`src/rtl/mbist_pkg.sv`:
```
// Shared types and default constants for the MBIST run sequencer.
package mbist_pkg;

   typedef enum logic [2:0] {
      ST_IDLE,
      ST_RST,
      ST_RUN,
      ST_DIAG,
      ST_DONE
   } mbist_state_e;

   localparam int unsigned MBIST_RST_CYC_DEF     = 4;
   localparam int unsigned MBIST_TIMEOUT_CYC_DEF = 32'h00FF_FFFF;

endpackage

```
`src/rtl/mbist_diag_shreg.sv`:
```
// Diagnostic capture: shifts a serial fail stream MSB-first and publishes a
// DIAG_W-bit record with a one-cycle valid pulse once the last bit arrives.
// Only instantiated when MBIST_DIAG_CAPTURE_EN is defined.
module mbist_diag_shreg #(
   parameter int unsigned DIAG_W = 64
) (
   input  logic              bist_clk,
   input  logic              bist_rst_l,
   input  logic              clr,
   input  logic              shift_en,
   input  logic              din,
   output logic              last,
   output logic [DIAG_W-1:0] word,
   output logic              valid
);

   localparam int unsigned CW = (DIAG_W > 1) ? $clog2(DIAG_W) : 1;
   localparam int unsigned SW = DIAG_W - 1;

   logic [SW-1:0]     shift_q, shift_d;
   logic [CW-1:0]     cnt_q, cnt_d;
   logic [DIAG_W-1:0] word_q, word_d;
   logic              valid_q, valid_d;

   assign last  = (cnt_q == CW'(DIAG_W - 1));
   assign word  = word_q;
   assign valid = valid_q;

   // Shift/count next-state; the final bit goes straight into the record.
   always_comb begin
      shift_d = shift_q;
      cnt_d   = cnt_q;
      word_d  = word_q;
      valid_d = 1'b0;
      if (clr) begin
         shift_d = '0;
         cnt_d   = '0;
      end else if (shift_en) begin
         shift_d = SW'({shift_q, din});
         if (last) begin
            cnt_d   = '0;
            word_d  = {shift_q, din};
            valid_d = 1'b1;
         end else begin
            cnt_d = cnt_q + CW'(1);
         end
      end
   end

   // Capture state registers.
   always_ff @(posedge bist_clk or negedge bist_rst_l) begin
      if (!bist_rst_l) begin
         shift_q <= '0;
         cnt_q   <= '0;
         word_q  <= '0;
         valid_q <= 1'b0;
      end else begin
         shift_q <= shift_d;
         cnt_q   <= cnt_d;
         word_q  <= word_d;
         valid_q <= valid_d;
      end
   end

endmodule

```
`src/rtl/mbist_run_seq.sv`:
```
// MBIST run sequencer: turns a start pulse into reset/run/done on the
// downstream controller, with pause, abort, watchdog and sticky status.
// Optional diagnostic capture is enabled by defining MBIST_DIAG_CAPTURE_EN.
module mbist_run_seq
   import mbist_pkg::*;
#(
   parameter int unsigned RST_CYC     = MBIST_RST_CYC_DEF,
   parameter int unsigned CNT_W       = 24,
   parameter int unsigned TIMEOUT_CYC = MBIST_TIMEOUT_CYC_DEF,
   parameter int unsigned DIAG_W      = 64
) (
   input  logic              bist_clk,
   input  logic              bist_rst_l,
   input  logic              start,
   input  logic              abort,
   input  logic              pause,
   input  logic              debug_mode,
   output logic              ctl_bist_en,
   output logic              ctl_rst_l,
   output logic              ctl_hold_l,
   output logic              ctl_debugz,
   input  logic              ctl_done,
   input  logic              ctl_fail,
   input  logic              ctl_diag,
   output logic              busy,
   output logic              status_valid,
   output logic              pass,
   output logic              fail,
   output logic              timeout,
   output logic [CNT_W-1:0]  run_cycles,
   output logic [DIAG_W-1:0] diag_word,
   output logic              diag_valid
);

   localparam int unsigned      RST_W    = (RST_CYC > 1) ? $clog2(RST_CYC) : 1;
   localparam logic [RST_W-1:0] RST_LAST = RST_W'(RST_CYC - 1);
   localparam logic [CNT_W-1:0] WD_LAST  = CNT_W'(TIMEOUT_CYC - 1);

   mbist_state_e     state_q, state_d;
   logic [RST_W-1:0] rst_cnt_q, rst_cnt_d;
   logic [CNT_W-1:0] run_cycles_q, run_cycles_d;
   logic             sticky_q, sticky_d;
   logic             status_valid_q, status_valid_d;
   logic             pass_q, pass_d;
   logic             fail_q, fail_d;
   logic             timeout_q, timeout_d;
   logic             fail_at_done;

`ifdef MBIST_DIAG_CAPTURE_EN
   logic fail_prev_q, fail_prev_d;
   logic diag_taken_q, diag_taken_d;
   logic diag_shift, diag_clr, diag_last;

   mbist_diag_shreg #(.DIAG_W(DIAG_W)) u_diag (
      .bist_clk   (bist_clk),
      .bist_rst_l (bist_rst_l),
      .clr        (diag_clr),
      .shift_en   (diag_shift),
      .din        (ctl_diag),
      .last       (diag_last),
      .word       (diag_word),
      .valid      (diag_valid)
   );
`else
   logic unused_diag_in;
   assign unused_diag_in = debug_mode ^ ctl_diag;
   assign diag_word      = '0;
   assign diag_valid     = 1'b0;
`endif

   assign busy         = (state_q != ST_IDLE);
   assign status_valid = status_valid_q;
   assign pass         = pass_q;
   assign fail         = fail_q;
   assign timeout      = timeout_q;
   assign run_cycles   = run_cycles_q;
   assign fail_at_done = sticky_q | ctl_fail;

   // Next-state, controller drive and status updates; abort overrides last.
   always_comb begin
      state_d        = state_q;
      rst_cnt_d      = rst_cnt_q;
      run_cycles_d   = run_cycles_q;
      sticky_d       = sticky_q;
      status_valid_d = status_valid_q;
      pass_d         = pass_q;
      fail_d         = fail_q;
      timeout_d      = timeout_q;
      ctl_bist_en    = 1'b0;
      ctl_rst_l      = 1'b0;
      ctl_hold_l     = 1'b1;
      ctl_debugz     = 1'b1;
`ifdef MBIST_DIAG_CAPTURE_EN
      fail_prev_d    = ctl_fail;
      diag_taken_d   = diag_taken_q;
      diag_shift     = 1'b0;
      diag_clr       = 1'b0;
`endif
      case (state_q)
         ST_IDLE: begin
            if (start && !abort) begin
               state_d        = ST_RST;
               rst_cnt_d      = '0;
               run_cycles_d   = '0;
               sticky_d       = 1'b0;
               status_valid_d = 1'b0;
               pass_d         = 1'b0;
               fail_d         = 1'b0;
               timeout_d      = 1'b0;
`ifdef MBIST_DIAG_CAPTURE_EN
               diag_taken_d   = 1'b0;
               diag_clr       = 1'b1;
`endif
            end
         end
         ST_RST: begin
            ctl_bist_en = 1'b1;
            if (rst_cnt_q == RST_LAST) state_d = ST_RUN;
            else                       rst_cnt_d = rst_cnt_q + RST_W'(1);
         end
         ST_RUN: begin
            ctl_bist_en = 1'b1;
            ctl_rst_l   = 1'b1;
            ctl_hold_l  = !pause;
`ifdef MBIST_DIAG_CAPTURE_EN
            ctl_debugz  = !debug_mode;
`endif
            sticky_d = sticky_q | ctl_fail;
            if (!pause && run_cycles_q != '1) run_cycles_d = run_cycles_q + CNT_W'(1);
            if (ctl_done) begin
               state_d        = ST_DONE;
               status_valid_d = 1'b1;
               fail_d         = fail_at_done;
               pass_d         = !fail_at_done;
               timeout_d      = 1'b0;
            end else if (!pause && run_cycles_q == WD_LAST) begin
               state_d        = ST_DONE;
               status_valid_d = 1'b1;
               fail_d         = 1'b1;
               pass_d         = 1'b0;
               timeout_d      = 1'b1;
            end
`ifdef MBIST_DIAG_CAPTURE_EN
            else if (debug_mode && ctl_fail && !fail_prev_q && !diag_taken_q) begin
               state_d      = ST_DIAG;
               diag_taken_d = 1'b1;
            end
`endif
         end
`ifdef MBIST_DIAG_CAPTURE_EN
         ST_DIAG: begin
            ctl_bist_en = 1'b1;
            ctl_rst_l   = 1'b1;
            ctl_hold_l  = 1'b0;
            ctl_debugz  = !debug_mode;
            diag_shift  = 1'b1;
            if (diag_last) state_d = ST_RUN;
         end
`endif
         ST_DONE: begin
            ctl_bist_en = 1'b1;
            ctl_rst_l   = 1'b1;
            state_d     = ST_IDLE;
         end
         default: state_d = ST_IDLE;
      endcase
      if (abort && state_q != ST_IDLE) begin
         state_d        = ST_IDLE;
         status_valid_d = 1'b0;
         pass_d         = 1'b0;
         fail_d         = 1'b0;
         timeout_d      = 1'b0;
`ifdef MBIST_DIAG_CAPTURE_EN
         diag_clr       = 1'b1;
`endif
      end
   end

   // Sequencer state and status registers.
   always_ff @(posedge bist_clk or negedge bist_rst_l) begin
      if (!bist_rst_l) begin
         state_q        <= ST_IDLE;
         rst_cnt_q      <= '0;
         run_cycles_q   <= '0;
         sticky_q       <= 1'b0;
         status_valid_q <= 1'b0;
         pass_q         <= 1'b0;
         fail_q         <= 1'b0;
         timeout_q      <= 1'b0;
`ifdef MBIST_DIAG_CAPTURE_EN
         fail_prev_q    <= 1'b0;
         diag_taken_q   <= 1'b0;
`endif
      end else begin
         state_q        <= state_d;
         rst_cnt_q      <= rst_cnt_d;
         run_cycles_q   <= run_cycles_d;
         sticky_q       <= sticky_d;
         status_valid_q <= status_valid_d;
         pass_q         <= pass_d;
         fail_q         <= fail_d;
         timeout_q      <= timeout_d;
`ifdef MBIST_DIAG_CAPTURE_EN
         fail_prev_q    <= fail_prev_d;
         diag_taken_q   <= diag_taken_d;
`endif
      end
   end

endmodule

```
`config.mk`:
```
export PLATFORM = asap7
export DESIGN_NAME = mbist_run_seq
export DESIGN_NICKNAME = d
export VERILOG_FILES = /design/src/rtl/mbist_pkg.sv /design/src/rtl/mbist_diag_shreg.sv /design/src/rtl/mbist_run_seq.sv
export SDC_FILE = /design/constraint.sdc
export NUM_CORES = 1
export LEC_CHECK = 0
export BUFFER_PORTS_ARGS = -buffer_cell BUFx4_ASAP7_75t_R
export CORE_UTILIZATION = 43
export CORNER = BC
export DETAILED_ROUTE_END_ITERATION = 16
export PLACE_DENSITY = 0.86
export SLEW_MARGIN = 30
export SYNTH_ARGS = -nofsm -noshare
export SYNTH_HDL_FRONTEND = slang
export SYNTH_SLANG_ARGS = --single-unit
```
`constraint.sdc`:
```
# times in ps, capacitances in fF
create_clock -name bist_clk -period 210 [get_ports bist_clk]
set_clock_uncertainty 15 [all_clocks]
set_input_delay 10.5 -clock bist_clk [delete_from_list [all_inputs] [get_ports bist_clk]]
set_output_delay 10.5 -clock bist_clk [all_outputs]
set_load 0.5 [all_outputs]
```
==> out/summary.md <==
- 1 — Synth Warn #
- 10.9 um — die extent in y
- 29.9 nW — Leak
- OR4x1 -> OR4x2 -> OR3x2 -> NAND2x2 -> BUFx3 -> OA211x2 — critical path cell sequence
- 14.5% — compound-cell area share of the yosys netlist
- 46 ps — delay of the slowest cell on the worst path
- 110% — final clock period utilization by the worst path
- 38.2% — area share of the largest cell type after synthesis
- 6 — crit-path max FO
- 876 uW — Final Total Pwr
- 7.96% — overall track demand over capacity in global routing
- 5.21 mV — highest ir drop seen on vdd
- run_cycles[15]$_DFFE_PN0P_ — launch instance of the worst register-to-register path
- 443 — Layout Nets
- flip-flop — nature of the critical path startpoint
- input pin to async pin — Hold Crit Class
- 1.25 mm — global-route wire length before repair
- 279 — Cells after Synth
- 4330 MHz — fmax
- 44.3% — effective utilization at floorplan
- 499 — non-filler cells in the finished layout
- 10.9 um — horizontal die dimension
- 0 — max-capacitance violation count
- 110 ps — Worst Max-Slew Pin Slew
- DFFASRHQNx1_ASAP7_75t_R — Slowest cell on crit path
- 37 ps — clock latency on the worst-skew pair
- 2786 — number of global-route vias before repair
- 0.121 um2 — average cell area after synthesis
- simple AND/OR/NAND/NOR gates — largest family of logic cells by synthesized area
- 1.53 um — average wire per cell in the routed design
- run_cycles[6]$_DFFE_PN0P_ — capture point of the worst reg-to-reg path
- flip-flop to flip-flop — startpoint-to-endpoint class of the critical path
- true — setup repair after global routing missed its margin
- 35 — maximum number of pins on one net before global-route repair
- 2 — H-tree depth reported by CTS
- 0 — Antenna diodes
- 0 — Final Max Tran Viols
- 761 um — Detailed Route WL
- 5 — number of CTS-inserted buffers
- -21 ps — register-to-register path setup slack
- flip-flop — CP Capture Type
- simple AND/OR/NAND/NOR gates — kind of cell adding the most delay to the critical path
- DFFASRHQNx1_ASAP7_75t_R (38%), BUFx2_ASAP7_75t_R (15%), INVx1_ASAP7_75t_R (4.8%), OR4x1_ASAP7_75t_R (4.2%), AO21x1_ASAP7_75t_R (3.1%) — biggest area contributors in the synthesized netlist
- 36 — Unique masters post-synth
- 32 — row cnt
- 62.1% — Final Core Density
- 2 — maximum clock insertion buffer count
- 28 — Final setup viols
- 6 — depth of the worst register-to-register path
- 241 ps — critical path data arrival time
- done — TritonCTS clock tree
- 47.2 um2 — Finished Cell Area
- 463 — number of instances in the placed design
- 76.0 um2 — area of the placeable core
- 41.4% — ratio of cells with drive above 1 in the final layout
- 38.2% — part of the Yosys area used for sequential elements
- 0.583 — final weighted congestion of routability-driven global placement
- 0.255 ps — Hold Slack
- 40.1% — layout overhead on the synthesized area
- 38 — Port-buffer cells
- 5.55 — via density per instance
- 118 um2 — die footprint
- 22 — Iter 0 DRT Violations
- 231 ps — min cycle time layout
- 34 — Seq cells post-synth
- 1 — buffer and inverter count on the worst path
- -20.7 ps — Setup WS post-layout
- finished, violations left — result of the run
- 2770 — vias
- 34 — CTS sink cnt
- 0 — final hold violation count
- 0 — post-detailed-route count of antenna-violating nets
- 43.5 um2 — cell area after placement
- 107 — number of I/O pins
- 619 um — DP HPWL
- 220 ps — Required @ worst endpoint
- 23.8% — simple-gate area share of the yosys netlist
- BUFx2_ASAP7_75t_R — clock tree root buffer cell
- 3 — number of detailed-routing iterations run before antenna repair
- 0 — detailed-route DRC error count
- 33.7 um2 — Post-Syn Area
- 6 — path length in cells of the critical path
- 2.85% — xor/xnor share of the synthesized area
- DFFASRHQNx1_ASAP7_75t_R — cell type with the largest total area after synthesis
- 18500 nW/um2 — power density over cell area
- 0 — sum of overflow across all layers after global routing
- 65.6% — worst slew margin relative to its limit
- 23 ps — clock-pin transition on the worst setup and hold timing paths
- negative setup slack — violated checks
- 0% — area share of fa/ha/maj cells after synthesis
==> layout make-up <==
cell class | instances | area [um2]
fill | 415 | 28.8
sequential | 34 | 12.9
multi-input combinational | 135 | 14.3
clock buffer | 8 | 0.846
tap | 64 | 1.87
timing repair buffer | 120 | 11.3
inverter | 38 | 1.69
tie | 100 | 4.37
==> synthesized netlist by cell type <==
master / instances
AND2x2_ASAP7_75t_R: 10
AND3x1_ASAP7_75t_R: 11
AND3x2_ASAP7_75t_R: 2
AND4x1_ASAP7_75t_R: 2
AND5x1_ASAP7_75t_R: 1
AO21x1_ASAP7_75t_R: 12
AO21x2_ASAP7_75t_R: 1
AO32x1_ASAP7_75t_R: 1
AO32x2_ASAP7_75t_R: 1
AOI211x1_ASAP7_75t_R: 2
AOI21x1_ASAP7_75t_R: 4
AOI22x1_ASAP7_75t_R: 1
BUFx2_ASAP7_75t_R: 68
BUFx3_ASAP7_75t_R: 1
BUFx6f_ASAP7_75t_R: 1
DFFASRHQNx1_ASAP7_75t_R: 34
INVx1_ASAP7_75t_R: 37
INVx2_ASAP7_75t_R: 1
NAND2x1_ASAP7_75t_R: 6
NAND2x2_ASAP7_75t_R: 1
NAND3x1_ASAP7_75t_R: 1
NOR2x1_ASAP7_75t_R: 12
OA211x2_ASAP7_75t_R: 4
OA21x2_ASAP7_75t_R: 7
OAI21x1_ASAP7_75t_R: 9
OAI22x1_ASAP7_75t_R: 2
OR2x2_ASAP7_75t_R: 6
OR3x1_ASAP7_75t_R: 12
OR3x2_ASAP7_75t_R: 3
OR4x1_ASAP7_75t_R: 14
OR4x2_ASAP7_75t_R: 2
OR5x1_ASAP7_75t_R: 2
TIEHIx1_ASAP7_75t_R: 1
TIELOx1_ASAP7_75t_R: 1
XNOR2x2_ASAP7_75t_R: 5
XOR2x2_ASAP7_75t_R: 1
==> sequential cells by signal, indices dropped and copies added (netlist names) <==
register / flops
pass: 1
fail: 1
sticky_q: 1
state_q: 3
status_valid: 1
timeout: 1
rst_cnt_q: 2
run_cycles: 24
==> per-stage QoR <==
stage / TNS [ps] / worst slack (ps)
6_report: -363 / -20.7
5_1_grt: -476 / -24.8
4_1_cts: -292 / -17.2
3_5_place_dp: -363 / -22.2
3_3_place_gp: -289 / -18.5
2_1_floorplan: -421 / -34.2
==> power by group <==
part | switching, mW | total [mW] | leakage, nW | internal [mW]
clock | 0.0802 | 0.172 | 0.641 | 0.0914
combinational | 0.225 | 0.485 | 25.8 | 0.260
sequential | 0.0250 | 0.220 | 3.44 | 0.195
total | 0.330 | 0.876 | 29.9 | 0.546
==> logic make-up (layout without fill, tap and decap cells) <==
kind of cell | Yosys count | in the layout
AOI/OAI and AO/OA | 44 | 44
xor gates and xnor gates | 6 | 6
buffers and inverters | 108 | 166
DFF | 34 | 34
other | 2 | 100
and+or+nand+nor | 85 | 85
==> timing repair <==
| item | CTS | global route |
|---|---|---|
| endpoints found under the setup margin | 28 | 30 |
| hold buffers | 9 | 0 |
| setup buffers | 15 | 4 |
| pin swaps | 30 | 18 |
| gates resized for setup | 8 | 6 |
| endpoints found under the hold margin | 42 | 0 |
==> tightest hold or removal path, cell delays in order <==
cell and delay, ps:
BUFx2_ASAP7_75t_R 10, BUFx4_ASAP7_75t_R 16, BUFx2_ASAP7_75t_R 46
==> per-layer routing <==
layer	wire length (um)	vias to the layer above	GRT usage, %
M3	389	234	17.3
M7	0	-	0
M1	-	1067	-
M4	88	60	3.41
M5	31	0	2.22
M2	251	1409	15.7
M6	0	0	0
==> cells in the final DEF (no fill, tap or decap), types with 13 or more instances in the layout <==
cell type / netlist / layout
BUFx2_ASAP7_75t_R: 68 / 15
BUFx3_ASAP7_75t_R: 1 / 68
BUFx4_ASAP7_75t_R: 0 / 37
DFFASRHQNx1_ASAP7_75t_R: 34 / 34
INVx1_ASAP7_75t_R: 37 / 36
OR4x1_ASAP7_75t_R: 14 / 13
TIEHIx1_ASAP7_75t_R: 1 / 35
TIELOx1_ASAP7_75t_R: 1 / 65
==> how the worst max path moves through the flow <==
stage / slack [ps] / to / start
global placement: -18 / run_cycles[15]$_DFFE_PN0P_ / run_cycles[11]$_DFFE_PN0P_
detailed placement: -22 / run_cycles[15]$_DFFE_PN0P_ / run_cycles[10]$_DFFE_PN0P_
finish: -21 / run_cycles[6]$_DFFE_PN0P_ / run_cycles[15]$_DFFE_PN0P_
global route: -25 / run_cycles[4]$_DFFE_PN0P_ / run_cycles[15]$_DFFE_PN0P_
floorplan: -34 / run_cycles[4]$_DFFE_PN0P_ / run_cycles[8]$_DFFE_PN0P_
CTS: -17 / run_cycles[6]$_DFFE_PN0P_ / run_cycles[23]$_DFFE_PN0P_
(Power assumes the default switching activity.)
